$ cat src/rtl/peak_sequencer.sv
// Per-channel peak search over a lag-indexed correlation memory.
// Reads each channel's NUM_LAGS samples in order and reports the peak lag and value.
module peak_sequencer #(
  parameter int MAX_LAGS     = 17,
  parameter int NUM_CHANNELS = 3,
  parameter int DATA_WIDTH   = 32,
  parameter int ABS_MODE     = 0,
  localparam int NUM_LAGS    = 2*MAX_LAGS+1,
  localparam int LW          = $clog2(NUM_LAGS),
  localparam int CW          = (NUM_CHANNELS > 1) ? $clog2(NUM_CHANNELS) : 1,
  localparam int PLW         = $clog2(MAX_LAGS+1)+1
) (
  input  logic                         clk,
  input  logic                         rst,
  input  logic                         start,
  input  logic                         abort,
  output logic                         rdEn,
  output logic [LW-1:0]                rdLag,
  output logic [CW-1:0]                rdChannel,
  input  logic signed [DATA_WIDTH-1:0] corrData,
  output logic                         busy,
  output logic                         peakValid,
  output logic [CW-1:0]                peakChannel,
  output logic signed [PLW-1:0]        peakLag,
  output logic [DATA_WIDTH-1:0]        peakValue,
  output logic                         done
);

  typedef enum logic [2:0] {
    IDLE, FETCH, DRAIN, REPORT, DONE
  } state_t;

  localparam logic [LW-1:0] LAST_LAG = LW'(NUM_LAGS-1);
  localparam logic [CW-1:0] LAST_CH  = CW'(NUM_CHANNELS-1);
  localparam logic signed [DATA_WIDTH-1:0] SMIN =
    {1'b1, {(DATA_WIDTH-1){1'b0}}};
  localparam logic signed [DATA_WIDTH-1:0] SMAX =
    {1'b0, {(DATA_WIDTH-1){1'b1}}};

  state_t nxt;
  state_t state;

  logic [LW-1:0] lag;
  logic [LW-1:0] lag_q;
  logic [CW-1:0] chan;
  logic          rd_q;

  logic signed [DATA_WIDTH-1:0] max_v;
  logic signed [DATA_WIDTH-1:0] cand;
  logic signed [DATA_WIDTH-1:0] new_v;
  logic [LW-1:0]                max_i;
  logic [LW-1:0]                new_i;
  logic                         take;
  logic signed [LW:0]           off;

  logic [CW-1:0]                pk_ch;
  logic signed [PLW-1:0]        pk_lag;
  logic [DATA_WIDTH-1:0]        pk_val;

  // Sample arriving now belongs to the lag read on the previous cycle
  always_comb begin
    cand = corrData;
    if (ABS_MODE != 0 && corrData[DATA_WIDTH-1])
      cand = (corrData == SMIN) ? SMAX : -corrData;
    take  = rd_q && ((lag_q == '0) || (cand > max_v));
    new_v = take ? cand  : max_v;
    new_i = take ? lag_q : max_i;
    off   = $signed({1'b0, new_i}) - $signed((LW+1)'(MAX_LAGS));
  end

  always_comb begin
    nxt = state;
    unique case (state)
      IDLE:    if (start) nxt = FETCH;
      FETCH:   if (lag == LAST_LAG) nxt = DRAIN;
      DRAIN:   nxt = REPORT;
      REPORT:  nxt = (chan == LAST_CH) ? DONE : FETCH;
      DONE:    nxt = IDLE;
      default: nxt = IDLE;
    endcase
    if (abort && state != IDLE) nxt = IDLE;
  end

  always_ff @(posedge clk) begin
    if (rst) begin
      state  <= IDLE;
      lag    <= '0;
      lag_q  <= '0;
      chan   <= '0;
      rd_q   <= 1'b0;
      max_v  <= '0;
      max_i  <= '0;
      pk_ch  <= '0;
      pk_lag <= '0;
      pk_val <= '0;
    end else begin
      state <= nxt;
      rd_q  <= (state == FETCH);
      lag_q <= lag;
      max_v <= new_v;
      max_i <= new_i;
      if (state == FETCH && nxt == FETCH)
        lag <= lag + 1'b1;
      else
        lag <= '0;
      if (nxt == IDLE)
        chan <= '0;
      else if (state == REPORT && nxt == FETCH)
        chan <= chan + 1'b1;
      // DRAIN sees the final sample, so latch the result here
      if (state == DRAIN && nxt == REPORT) begin
        pk_ch  <= chan;
        pk_lag <= PLW'(off);
        pk_val <= new_v;
      end
    end
  end

  assign busy        = ~rst & (state != IDLE);
  assign rdEn        = ~rst & (state == FETCH);
  assign peakValid   = ~rst & (state == REPORT);
  assign done        = ~rst & (state == DONE);
  assign rdLag       = rst ? '0 : lag;
  assign rdChannel   = rst ? '0 : chan;
  assign peakChannel = rst ? '0 : pk_ch;
  assign peakLag     = rst ? '0 : pk_lag;
  assign peakValue   = rst ? '0 : pk_val;

endmodule

$ cat config.mk
export PLATFORM = asap7
export DESIGN_NAME = peak_sequencer
export DESIGN_NICKNAME = d
export VERILOG_FILES = /design/src/rtl/peak_sequencer.sv
export SDC_FILE = /design/constraint.sdc
export NUM_CORES = 1
export LEC_CHECK = 0
export BUFFER_PORTS_ARGS = -buffer_cell BUFx2_ASAP7_75t_R
export CORE_ASPECT_RATIO = 0.8
export CORE_MARGIN = 1.2
export CORE_UTILIZATION = 30
export CORNER = WC
export CTS_BUF_LIST = BUFx4_ASAP7_75t_R
export CTS_CLUSTER_SIZE = 28
export DETAILED_ROUTE_END_ITERATION = 8
export HOLD_SLACK_MARGIN = 10.0
export MAX_ROUTING_LAYER = M5
export SKIP_CTS_REPAIR_TIMING = 1
export SYNTH_ARGS = -nofsm -noshare
export SYNTH_HDL_FRONTEND = slang
export SYNTH_SLANG_ARGS = --single-unit
$ cat constraint.sdc
# times in ps, capacitances in fF
create_clock -name clk -period 855 [get_ports clk]
set_input_delay 128.25 -clock clk [delete_from_list [all_inputs] [get_ports clk]]
set_output_delay 128.25 -clock clk [all_outputs]
set_load 2 [all_outputs]
$ cat asap7_excerpts/config.mk
# Some lines of asap7/config.mk
# A value set with ?= is a default, which the design's own settings replace.
export DONT_USE_CELLS          = *x1p*_ASAP7* *xp*_ASAP7*
export DONT_USE_CELLS          += SDF* ICG*
export IO_PLACER_H             ?= M4
export IO_PLACER_V             ?= M5
export PLACE_DENSITY ?= 0.60
export MIN_ROUTING_LAYER       ?= M2
export MIN_CLK_ROUTING_LAYER   ?= M4
export MAX_ROUTING_LAYER       ?= M7
$ cat asap7_excerpts/tech.lef
# Some lines of asap7/lef/asap7_tech_1x_201209.lef
LAYER M1
  TYPE ROUTING ;
  DIRECTION VERTICAL ;
  PITCH 0.036 ;
  WIDTH 0.018 ;
END M1
LAYER M2
  TYPE ROUTING ;
  DIRECTION HORIZONTAL ;
  WIDTH 0.018 ;
  PITCH 0.045 0.036 ;
END M2
LAYER M3
  TYPE ROUTING ;
  DIRECTION VERTICAL ;
  PITCH 0.036 ;
  WIDTH 0.018 ;
END M3
LAYER M4
  TYPE ROUTING ;
  DIRECTION HORIZONTAL ;
  PITCH 0.048 ;
  WIDTH 0.024 ;
END M4
LAYER M5
  TYPE ROUTING ;
  DIRECTION VERTICAL ;
  PITCH 0.048 ;
  WIDTH 0.024 ;
END M5
LAYER M6
  TYPE ROUTING ;
  DIRECTION HORIZONTAL ;
  PITCH 0.064 ;
  WIDTH 0.032 ;
END M6
LAYER M7
  TYPE ROUTING ;
  DIRECTION VERTICAL ;
  PITCH 0.064 ;
  WIDTH 0.032 ;
  TYPE ROUTING ;
  DIRECTION VERTICAL ;
END M7
# Some lines of asap7/lef/asap7sc7p5t_28_R_1x_220121a.lef
SITE asap7sc7p5t
  CLASS CORE ;
  SIZE 0.054 BY 0.270 ;
END asap7sc7p5t
$ cat asap7_excerpts/setRC.tcl
# Some lines of asap7/setRC.tcl
# Resistance in kohm and capacitance in fF, per um of wire. Final timing uses extracted values instead.
set_layer_rc -layer M2 -resistance 4.62311E-02 -capacitance 1.84542E-01
set_layer_rc -layer M3 -resistance 3.63251E-02 -capacitance 1.53955E-01
set_layer_rc -layer M4 -resistance 2.03083E-02 -capacitance 1.89434E-01
set_layer_rc -layer M5 -resistance 1.93005E-02 -capacitance 1.71593E-01
set_layer_rc -layer M6 -resistance 1.18619E-02 -capacitance 1.76146E-01
set_layer_rc -layer M7 -resistance 1.25311E-02 -capacitance 1.47030E-01
set_wire_rc -signal -resistance 3.23151E-02 -capacitance 1.73323E-01
set_wire_rc -clock -resistance 5.13971E-02 -capacitance 1.44549E-01
$ cat asap7_excerpts/cells.lib
/* Excerpt of the cell library that the flow read, with its values unchanged. Cells: for some kinds
   of gate, the type with the most instances after synthesis. Some cells of the worst setup path
   after layout are included. Some of that path's arcs have their delay table, in full. Where
   several tables fit an arc's edges, the slowest sets its delay; tables that set no delay on this
   path are left out. The other tables are samples, cut to their first index points. Units and
   nominal conditions, the same in each file, are given once. Everything else is left out. */
/* asap7/lib/NLDM/asap7sc7p5t_AO_RVT_SS_nldm_211120.lib.gz */
library (asap7sc7p5t_AO_RVT_SS_nldm_211120) {
  delay_model : table_lookup;
  capacitive_load_unit (1,ff);
  leakage_power_unit : "1pW";
  time_unit : "1ps";
  voltage_unit : "1V";
  nom_temperature : 100;
  nom_voltage : 0.63;
  operating_conditions (PVT_0P63V_100C) {
    process : 1;
    temperature : 100;
    voltage : 0.63;
  }
  lu_table_template (delay_template_7x7_x1) {
    variable_1 : input_net_transition;
    variable_2 : total_output_net_capacitance;
  }
  cell (AO21x1_ASAP7_75t_R) {
    area : 0.08748;
    leakage_power () {
      value : 1595.57;
    }
    pin (Y) {
      direction : output;
      function : "(A1 * A2) + (B)";
      max_capacitance : 46.08;
      timing () {
        related_pin : "B";
        timing_sense : positive_unate;
        timing_type : combinational;
        when : "(!A1 * A2)";
        cell_fall (delay_template_7x7_x1) {
          index_1 ("5, 10, 20, 40, 80, 160, 320");
          index_2 ("0.72, 1.44, 2.88, 5.76, 11.52, 23.04, 46.08");
          values ( \
            "31.2939, 35.9284, 43.8623, 58.3496, 86.4216, 142.189, 253.517", \
            "32.5565, 37.1781, 45.1118, 59.6041, 87.6796, 143.442, 254.774", \
            "34.9007, 39.5338, 47.4676, 61.9615, 90.0488, 145.816, 257.153", \
            "39.6074, 44.2429, 52.202, 66.7101, 94.7986, 150.574, 261.908", \
            "46.4002, 51.3717, 59.6695, 74.382, 102.516, 158.295, 269.628", \
            "56.1711, 61.4026, 69.9784, 84.9869, 113.421, 169.265, 280.581", \
            "69.7435, 75.4813, 84.6152, 100.108, 128.731, 184.926, 296.471" \
          );
        }
      }
    }
    pin (A1) {
      direction : input;
      capacitance : 0.514506;
    }
    pin (A2) {
      direction : input;
      capacitance : 0.528252;
    }
    pin (B) {
      direction : input;
      capacitance : 0.529141;
    }
  }
}
/* asap7/lib/NLDM/asap7sc7p5t_INVBUF_RVT_SS_nldm_220122.lib.gz */
library (asap7sc7p5t_INVBUF_RVT_SS_nldm_211120) {
  cell (BUFx2_ASAP7_75t_R) {
    area : 0.0729;
    leakage_power () {
      value : 1885.9;
    }
    pin (Y) {
      direction : output;
      function : "A";
      max_capacitance : 92.16;
    }
    pin (A) {
      direction : input;
      capacitance : 0.5065;
    }
  }
}
/* asap7/lib/NLDM/asap7sc7p5t_SEQ_RVT_SS_nldm_220123.lib */
library (asap7sc7p5t_SEQ_RVT_SS_nldm_220123) {
  power_lut_template (passive_power_template_7x1) {
    variable_1 : input_transition_time;
  }
  cell (DFFHQNx1_ASAP7_75t_R) {
    area : 0.2916;
    leakage_power () {
      value : 3148.24;
    }
    pin (QN) {
      direction : output;
      function : "IQN";
      max_capacitance : 46.08;
    }
    pin (CLK) {
      direction : input;
      capacitance : 0.446638;
      internal_power () {
        when : "(!D * !QN)";
        fall_power (passive_power_template_7x1) {
          index_1 ("5, 10");
          values ( \
            "0.451302, 0.449199" \
          );
        }
      }
    }
    pin (D) {
      direction : input;
      capacitance : 0.524726;
    }
    ff (IQN,IQNN) {
      clocked_on : "CLK";
      next_state : "!D";
    }
  }
}
/* asap7/lib/NLDM/asap7sc7p5t_SIMPLE_RVT_SS_nldm_211120.lib.gz */
library (asap7sc7p5t_SIMPLE_RVT_SS_nldm_211120) {
  lu_table_template (delay_template_7x7_x1) {
    variable_1 : input_net_transition;
    variable_2 : total_output_net_capacitance;
  }
  power_lut_template (power_template_7x7_x1) {
    variable_1 : input_transition_time;
    variable_2 : total_output_net_capacitance;
  }
  cell (NOR2x1_ASAP7_75t_R) {
    area : 0.08748;
    leakage_power () {
      value : 1352.53;
    }
    pin (Y) {
      direction : output;
      function : "(!A * !B)";
      max_capacitance : 46.08;
      timing () {
        related_pin : "B";
        timing_sense : negative_unate;
        timing_type : combinational;
        cell_fall (delay_template_7x7_x1) {
          index_1 ("5, 10, 20, 40, 80, 160, 320");
          index_2 ("0.72, 1.44, 2.88, 5.76, 11.52, 23.04, 46.08");
          values ( \
            "10.1934, 13.9223, 20.9734, 34.9962, 62.8774, 118.555, 229.875", \
            "11.8605, 15.5936, 22.746, 36.7519, 64.6009, 120.45, 231.687", \
            "15.4593, 19.281, 26.4083, 40.5106, 68.3756, 124.102, 235.211", \
            "20.5977, 25.8017, 33.9297, 48.0459, 75.9674, 131.651, 242.712", \
            "27.8939, 35.2207, 46.3748, 63.4005, 91.3216, 146.939, 257.706", \
            "38.4387, 48.4326, 64.1508, 87.6635, 122.453, 178.686, 287.481", \
            "53.7454, 67.3051, 89.0294, 120.683, 169.392, 239.551, 352.34" \
          );
        }
      }
      internal_power () {
        related_pin : "B";
        rise_power (power_template_7x7_x1) {
          index_1 ("5, 10, 20");
          index_2 ("0.72, 1.44");
          values ( \
            "0.179063, 0.181669", \
            "0.174262, 0.177388", \
            "0.170389, 0.172932" \
          );
        }
      }
    }
    pin (A) {
      direction : input;
      capacitance : 0.940205;
    }
    pin (B) {
      direction : input;
      capacitance : 0.955654;
    }
  }
}
* Cells and area after synthesis, for the excerpt's cell types
** Instances and area
- NOR2x1 :: count 154, area 13.472 sq um
- DFFHQNx1 :: count 96, area 27.994 sq um
- AO21x1 :: count 43, area 3.762 sq um
- BUFx2 :: count 25, area 1.822 sq um
- types not in the excerpt (28) :: count 233, area 26.754 sq um
- all cells :: count 551, area 73.804 sq um

* Slew, load and delay along the final worst setup path
Extracted parasitics: loads include the wires, and delays are computed at the effective capacitance, not at the whole load.
** Launch
- Kind :: register -> register
- Clock arrival at the launching flip-flop :: 96.5 ps
** Arcs
- DFFHQNx1 :: timing arc CLK->QN, transitions rise->fall, wire delay to the input 0.0 ps, input slew 41.7 ps, load 2.75 fF, arc delay 101.7 ps, output arrival 198.2 ps
- XOR2x2 :: timing arc A->Y, transitions fall->rise, wire delay to the input 0.4 ps, input slew 54.1 ps, load 0.62 fF, arc delay 58.4 ps, output arrival 257.0 ps
- AND5x1 :: timing arc B->Y, transitions rise->rise, wire delay to the input 0.1 ps, input slew 14.7 ps, load 1.16 fF, arc delay 59.0 ps, output arrival 316.0 ps
- AND5x1 :: timing arc B->Y, transitions rise->rise, wire delay to the input 0.1 ps, input slew 30.7 ps, load 1.89 fF, arc delay 67.4 ps, output arrival 383.5 ps
- AND4x1 :: timing arc C->Y, transitions rise->rise, wire delay to the input 0.3 ps, input slew 40.9 ps, load 1.04 fF, arc delay 52.8 ps, output arrival 436.7 ps
- OAI21x1 :: timing arc A2->Y, transitions rise->fall, wire delay to the input 0.1 ps, input slew 27.5 ps, load 5.11 fF, arc delay 35.9 ps, output arrival 472.7 ps
- NAND3x2 :: timing arc B->Y, transitions fall->rise, wire delay to the input 0.8 ps, input slew 57.6 ps, load 14.58 fF, arc delay 79.5 ps, output arrival 553.1 ps
- BUFx3 :: timing arc A->Y, transitions rise->rise, wire delay to the input 2.1 ps, input slew 127.2 ps, load 18.95 fF, arc delay 87.7 ps, output arrival 642.9 ps
- NOR2x1 :: timing arc B->Y, transitions rise->fall, wire delay to the input 5.9 ps, input slew 105.8 ps, load 0.81 fF, arc delay 32.3 ps, output arrival 681.1 ps
- AO21x1 :: timing arc B->Y, transitions fall->fall, wire delay to the input 0.1 ps, input slew 31.8 ps, load 2.25 fF, arc delay 46.7 ps, output arrival 727.8 ps
- NOR2x1 :: timing arc B->Y, transitions fall->rise, wire delay to the input 0.2 ps, input slew 32.3 ps, load 0.69 fF, arc delay 18.7 ps, output arrival 746.7 ps
** End of the path
- Data arrival time :: 746.8 ps
- Data required time :: 928.1 ps
- Slack :: 181.3 ps

==> reports/metrics.yaml <==
number_of_nets_at_the_end_of_the_flow: 657
source_of_the_worst_register_to_register_timing_path: "max_v[22]"
insertion_delay_ps: 97
cts_sinks: 96
period_minus_slack_ps: 674
num_vias: 4847
worstSetupPathType: "flip-flop to flip-flop"
antenna_cells_inserted: 0
routedWlPerCell_um: 2.01
synth_to_final_area_change_pct: 11.1
root_buffer: "BUFx4_ASAP7_75t_R"
grtUsageTotal_pct: 7.22
avgViaCountPerCell: 6.68
place_ws_ps: 125
worstPathRequired_ps: 928
start_util_pct: 30.7
rows: 51
final_core_utilization_pct: 34.1
crit_start: "max_v[22]"
peak_ir_drop_on_the_vdd_network_v: 0.000646
clkTransAtPathRegs_ps: 42
post_synth_inst_count: 551
critPathBufInv: 1
synthDominantCellAreaShare_pct: 37.9
ys_top_cells_by_count: "154 x NOR2x1_ASAP7_75t_R, 96 x DFFHQNx1_ASAP7_75t_R, 43 x AO21x1_ASAP7_75t_R, 34 x AOI21x1_ASAP7_75t_R, 25 x BUFx2_ASAP7_75t_R"
max_slew_margin_pct: 19.2
setup-violations-final: 0
final-max-slew-violation-count: 0
final_hold_viol_count: 0
ys_top_cells_by_area: "DFFHQNx1_ASAP7_75t_R 38%, NOR2x1_ASAP7_75t_R 18%, AOI21x1_ASAP7_75t_R 5.4%, XOR2x2_ASAP7_75t_R 5.2%, AO21x1_ASAP7_75t_R 5.1%"
antenna_left: 0
power_leakage_nw: 1030
postLayoutSetupSlackWorst_ps: 181
worst_pin_slew_ps: 259
sequential_element_share_of_the_synthesized_area_pct: 37.9
synth_cell_types: 32
globalRoute.totalOverflow: 0
netlist_area_before_placement_um2: 73.8
htreeDepth: 3
power.density_cell_area_nw_per_um2: 2430
yosysWarningCount: 1
grt_max_degree: 56
buffer_ports.inserted: 87
synth_largest_area_cell: "DFFHQNx1_ASAP7_75t_R"
area_of_the_die_um2: 328
synth.avg_cell_area_um2: 0.134
critical-path-top-delay-family: "simple AND/OR/NAND/NOR gates"
worstPathCellList: "XOR2x2, AND5x1, AND5x1, AND4x1, OAI21x1, NAND3x2, BUFx3, NOR2x1, AO21x1, NOR2x1"
grt_first_pass_wirelength_um: 2320
reg2regPathDepth: 10
synthMostInstantiatedCell: "NOR2x1_ASAP7_75t_R"
share_of_layout_cells_above_drive_strength_1_pct: 32.7
max_freq_mhz: 1480
min_period_over_period_pct: 78.8
wl_um: 1460
number_of_flip_flops_and_latches_in_the_synthesized_netlist: 96
worst-r2r-setup-slack_ps: 181
initialDrtViolationCount: 144
cts.path.max_buffers: 2
cp_max_fo: 22
post-route-drc-count: 0
globalplace.congestion: 0.547
mappedNetlistNets: 587
report.power.total_mw: 0.199
setup.worst_path.end_class: "flip-flop"
async_reset_ff_share_pct: 0
timing.rr.end: "max_v[6]"
number_of_buffers_created_by_cts: 9
crit_path_top_delay_cell: "DFFHQNx1_ASAP7_75t_R"
die_width_um: 19.9
setup_repair_after_global_routing_missed_its_margin: "no"
first_global_vias: 4702
run_status: "completed"
final_design_area_no_fill_um2: 82.0
cts_tree: "built"
fp.dieH_um: 16.4
post-dp-hpwl_um: 1100
critical_path_arrival_ps: 747
critical_path.endpoint: "max_v[6]"
io_pins: 88
critical_path_cell_count: 10
place_area_um2: 80.7
drv_cap: 0
crit_path_max_incr_delay_ps: 102
coreArea_um2: 240
clock-skew-final_ps: 7.57
critPathLaunchType: "flip-flop"
yosys_most_used_dff: "DFFHQNx1_ASAP7_75t_R"
detailed_router_iteration_count_before_antenna_repair: 3
worst_hold_path_type: "primary input to flip-flop"
setup_tns_ps: 0
-- registers in the layout, summed over array words and instances (netlist names) --
| register | count |
|---|---|
| pk_val | 32 |
| max_v | 32 |
| lag | 6 |
| pk_lag | 6 |
| state | 3 |
| max_i | 6 |
| lag_q | 6 |
| chan | 2 |
| rd_q | 1 |
| pk_ch | 2 |
-- report_power, final --
group | switching (mW) | total (mW) | internal, mW
clock | 0.0333 | 0.0513 | 0.0180
sequential | 0.00295 | 0.112 | 0.109
combinational | 0.0176 | 0.0360 | 0.0176
total | 0.0539 | 0.199 | 0.144
-- cells by family (layout without fill, tap and decap cells) --
kind of cell               after synthesis  count (layout)  synth area share, %
AOI/OAI and AO/OA                      125             125                 19.3
buffers and inverters                   48             121                 5.06
adders and majority gates                2               2                0.356
xor gates and xnor gates                33              33                 7.17
DFF                                     96              96                 37.9
and+or+nand+nor                        247             247                 30.2
-- per-stage QoR --
step | hold slack [ps] | std cells
floorplan | 101 | 551
finish | 89.9 | 726
detailed placement | 104 | 712
CTS | 86.7 | 726
global route | 86.3 | 726
global placement | 103 | 712
-- area by class of cell --
| class | instances | area (um^2) |
|---|---|---|
| fillers | 1091 | 158 |
| multi-input cells | 407 | 42.1 |
| flip-flops and latches | 96 | 28.0 |
| repair buffers | 92 | 6.97 |
| well taps | 102 | 2.97 |
| clock buffers | 10 | 1.02 |
| inverters | 15 | 0.656 |
| clock inverters | 4 | 0.292 |
-- how the worst min path moves through the flow --
stage              from        end  slack (ps)  depth (start not counted)
2_1_floorplan  max_i[5]   max_i[5]         101                          2
3_3_place_gp     lag[5]   lag_q[5]         103                          1
3_5_place_dp     lag[5]   lag_q[5]         104                          1
4_1_cts           abort   state[2]          87                          5
5_1_grt           abort   state[2]          86                          5
6_report            rst  max_v[13]          90                          2
-- placed cells by master, fill, tap and decap left out, types with 2 or more instances in the layout --
cell type             count
AO22x1_ASAP7_75t_R       11
OA21x2_ASAP7_75t_R        5
AND2x2_ASAP7_75t_R       19
AND4x1_ASAP7_75t_R       11
OR5x1_ASAP7_75t_R         2
NAND2x1_ASAP7_75t_R      19
AND5x1_ASAP7_75t_R        6
BUFx2_ASAP7_75t_R        86
XNOR2x2_ASAP7_75t_R       9
NOR2x1_ASAP7_75t_R      154
XOR2x2_ASAP7_75t_R       24
BUFx4_ASAP7_75t_R        10
INVx1_ASAP7_75t_R        15
AOI21x1_ASAP7_75t_R      34
BUFx5_ASAP7_75t_R         4
OR2x2_ASAP7_75t_R        12
DFFHQNx1_ASAP7_75t_R     96
AND3x1_ASAP7_75t_R       19
OAI21x1_ASAP7_75t_R       3
AO21x1_ASAP7_75t_R       43
OR3x1_ASAP7_75t_R         3
OA211x2_ASAP7_75t_R      15
OA22x2_ASAP7_75t_R        7
MAJx2_ASAP7_75t_R         2
AO211x2_ASAP7_75t_R       3
INVx2_ASAP7_75t_R         2
-- layer usage --
layer | routed length, um | vias up | track usage, % | part of all wire (%)
M7 | 0 | - | - | 0
M6 | 0 | 0 | - | 0
M5 | 55 | 0 | 1.73 | 3.8
M4 | 104 | 53 | 1.93 | 7.1
M3 | 629 | 198 | 10.0 | 43
M2 | 670 | 2612 | 13.5 | 46
M1 | - | 1984 | - | -
(Power assumes the default switching activity.)
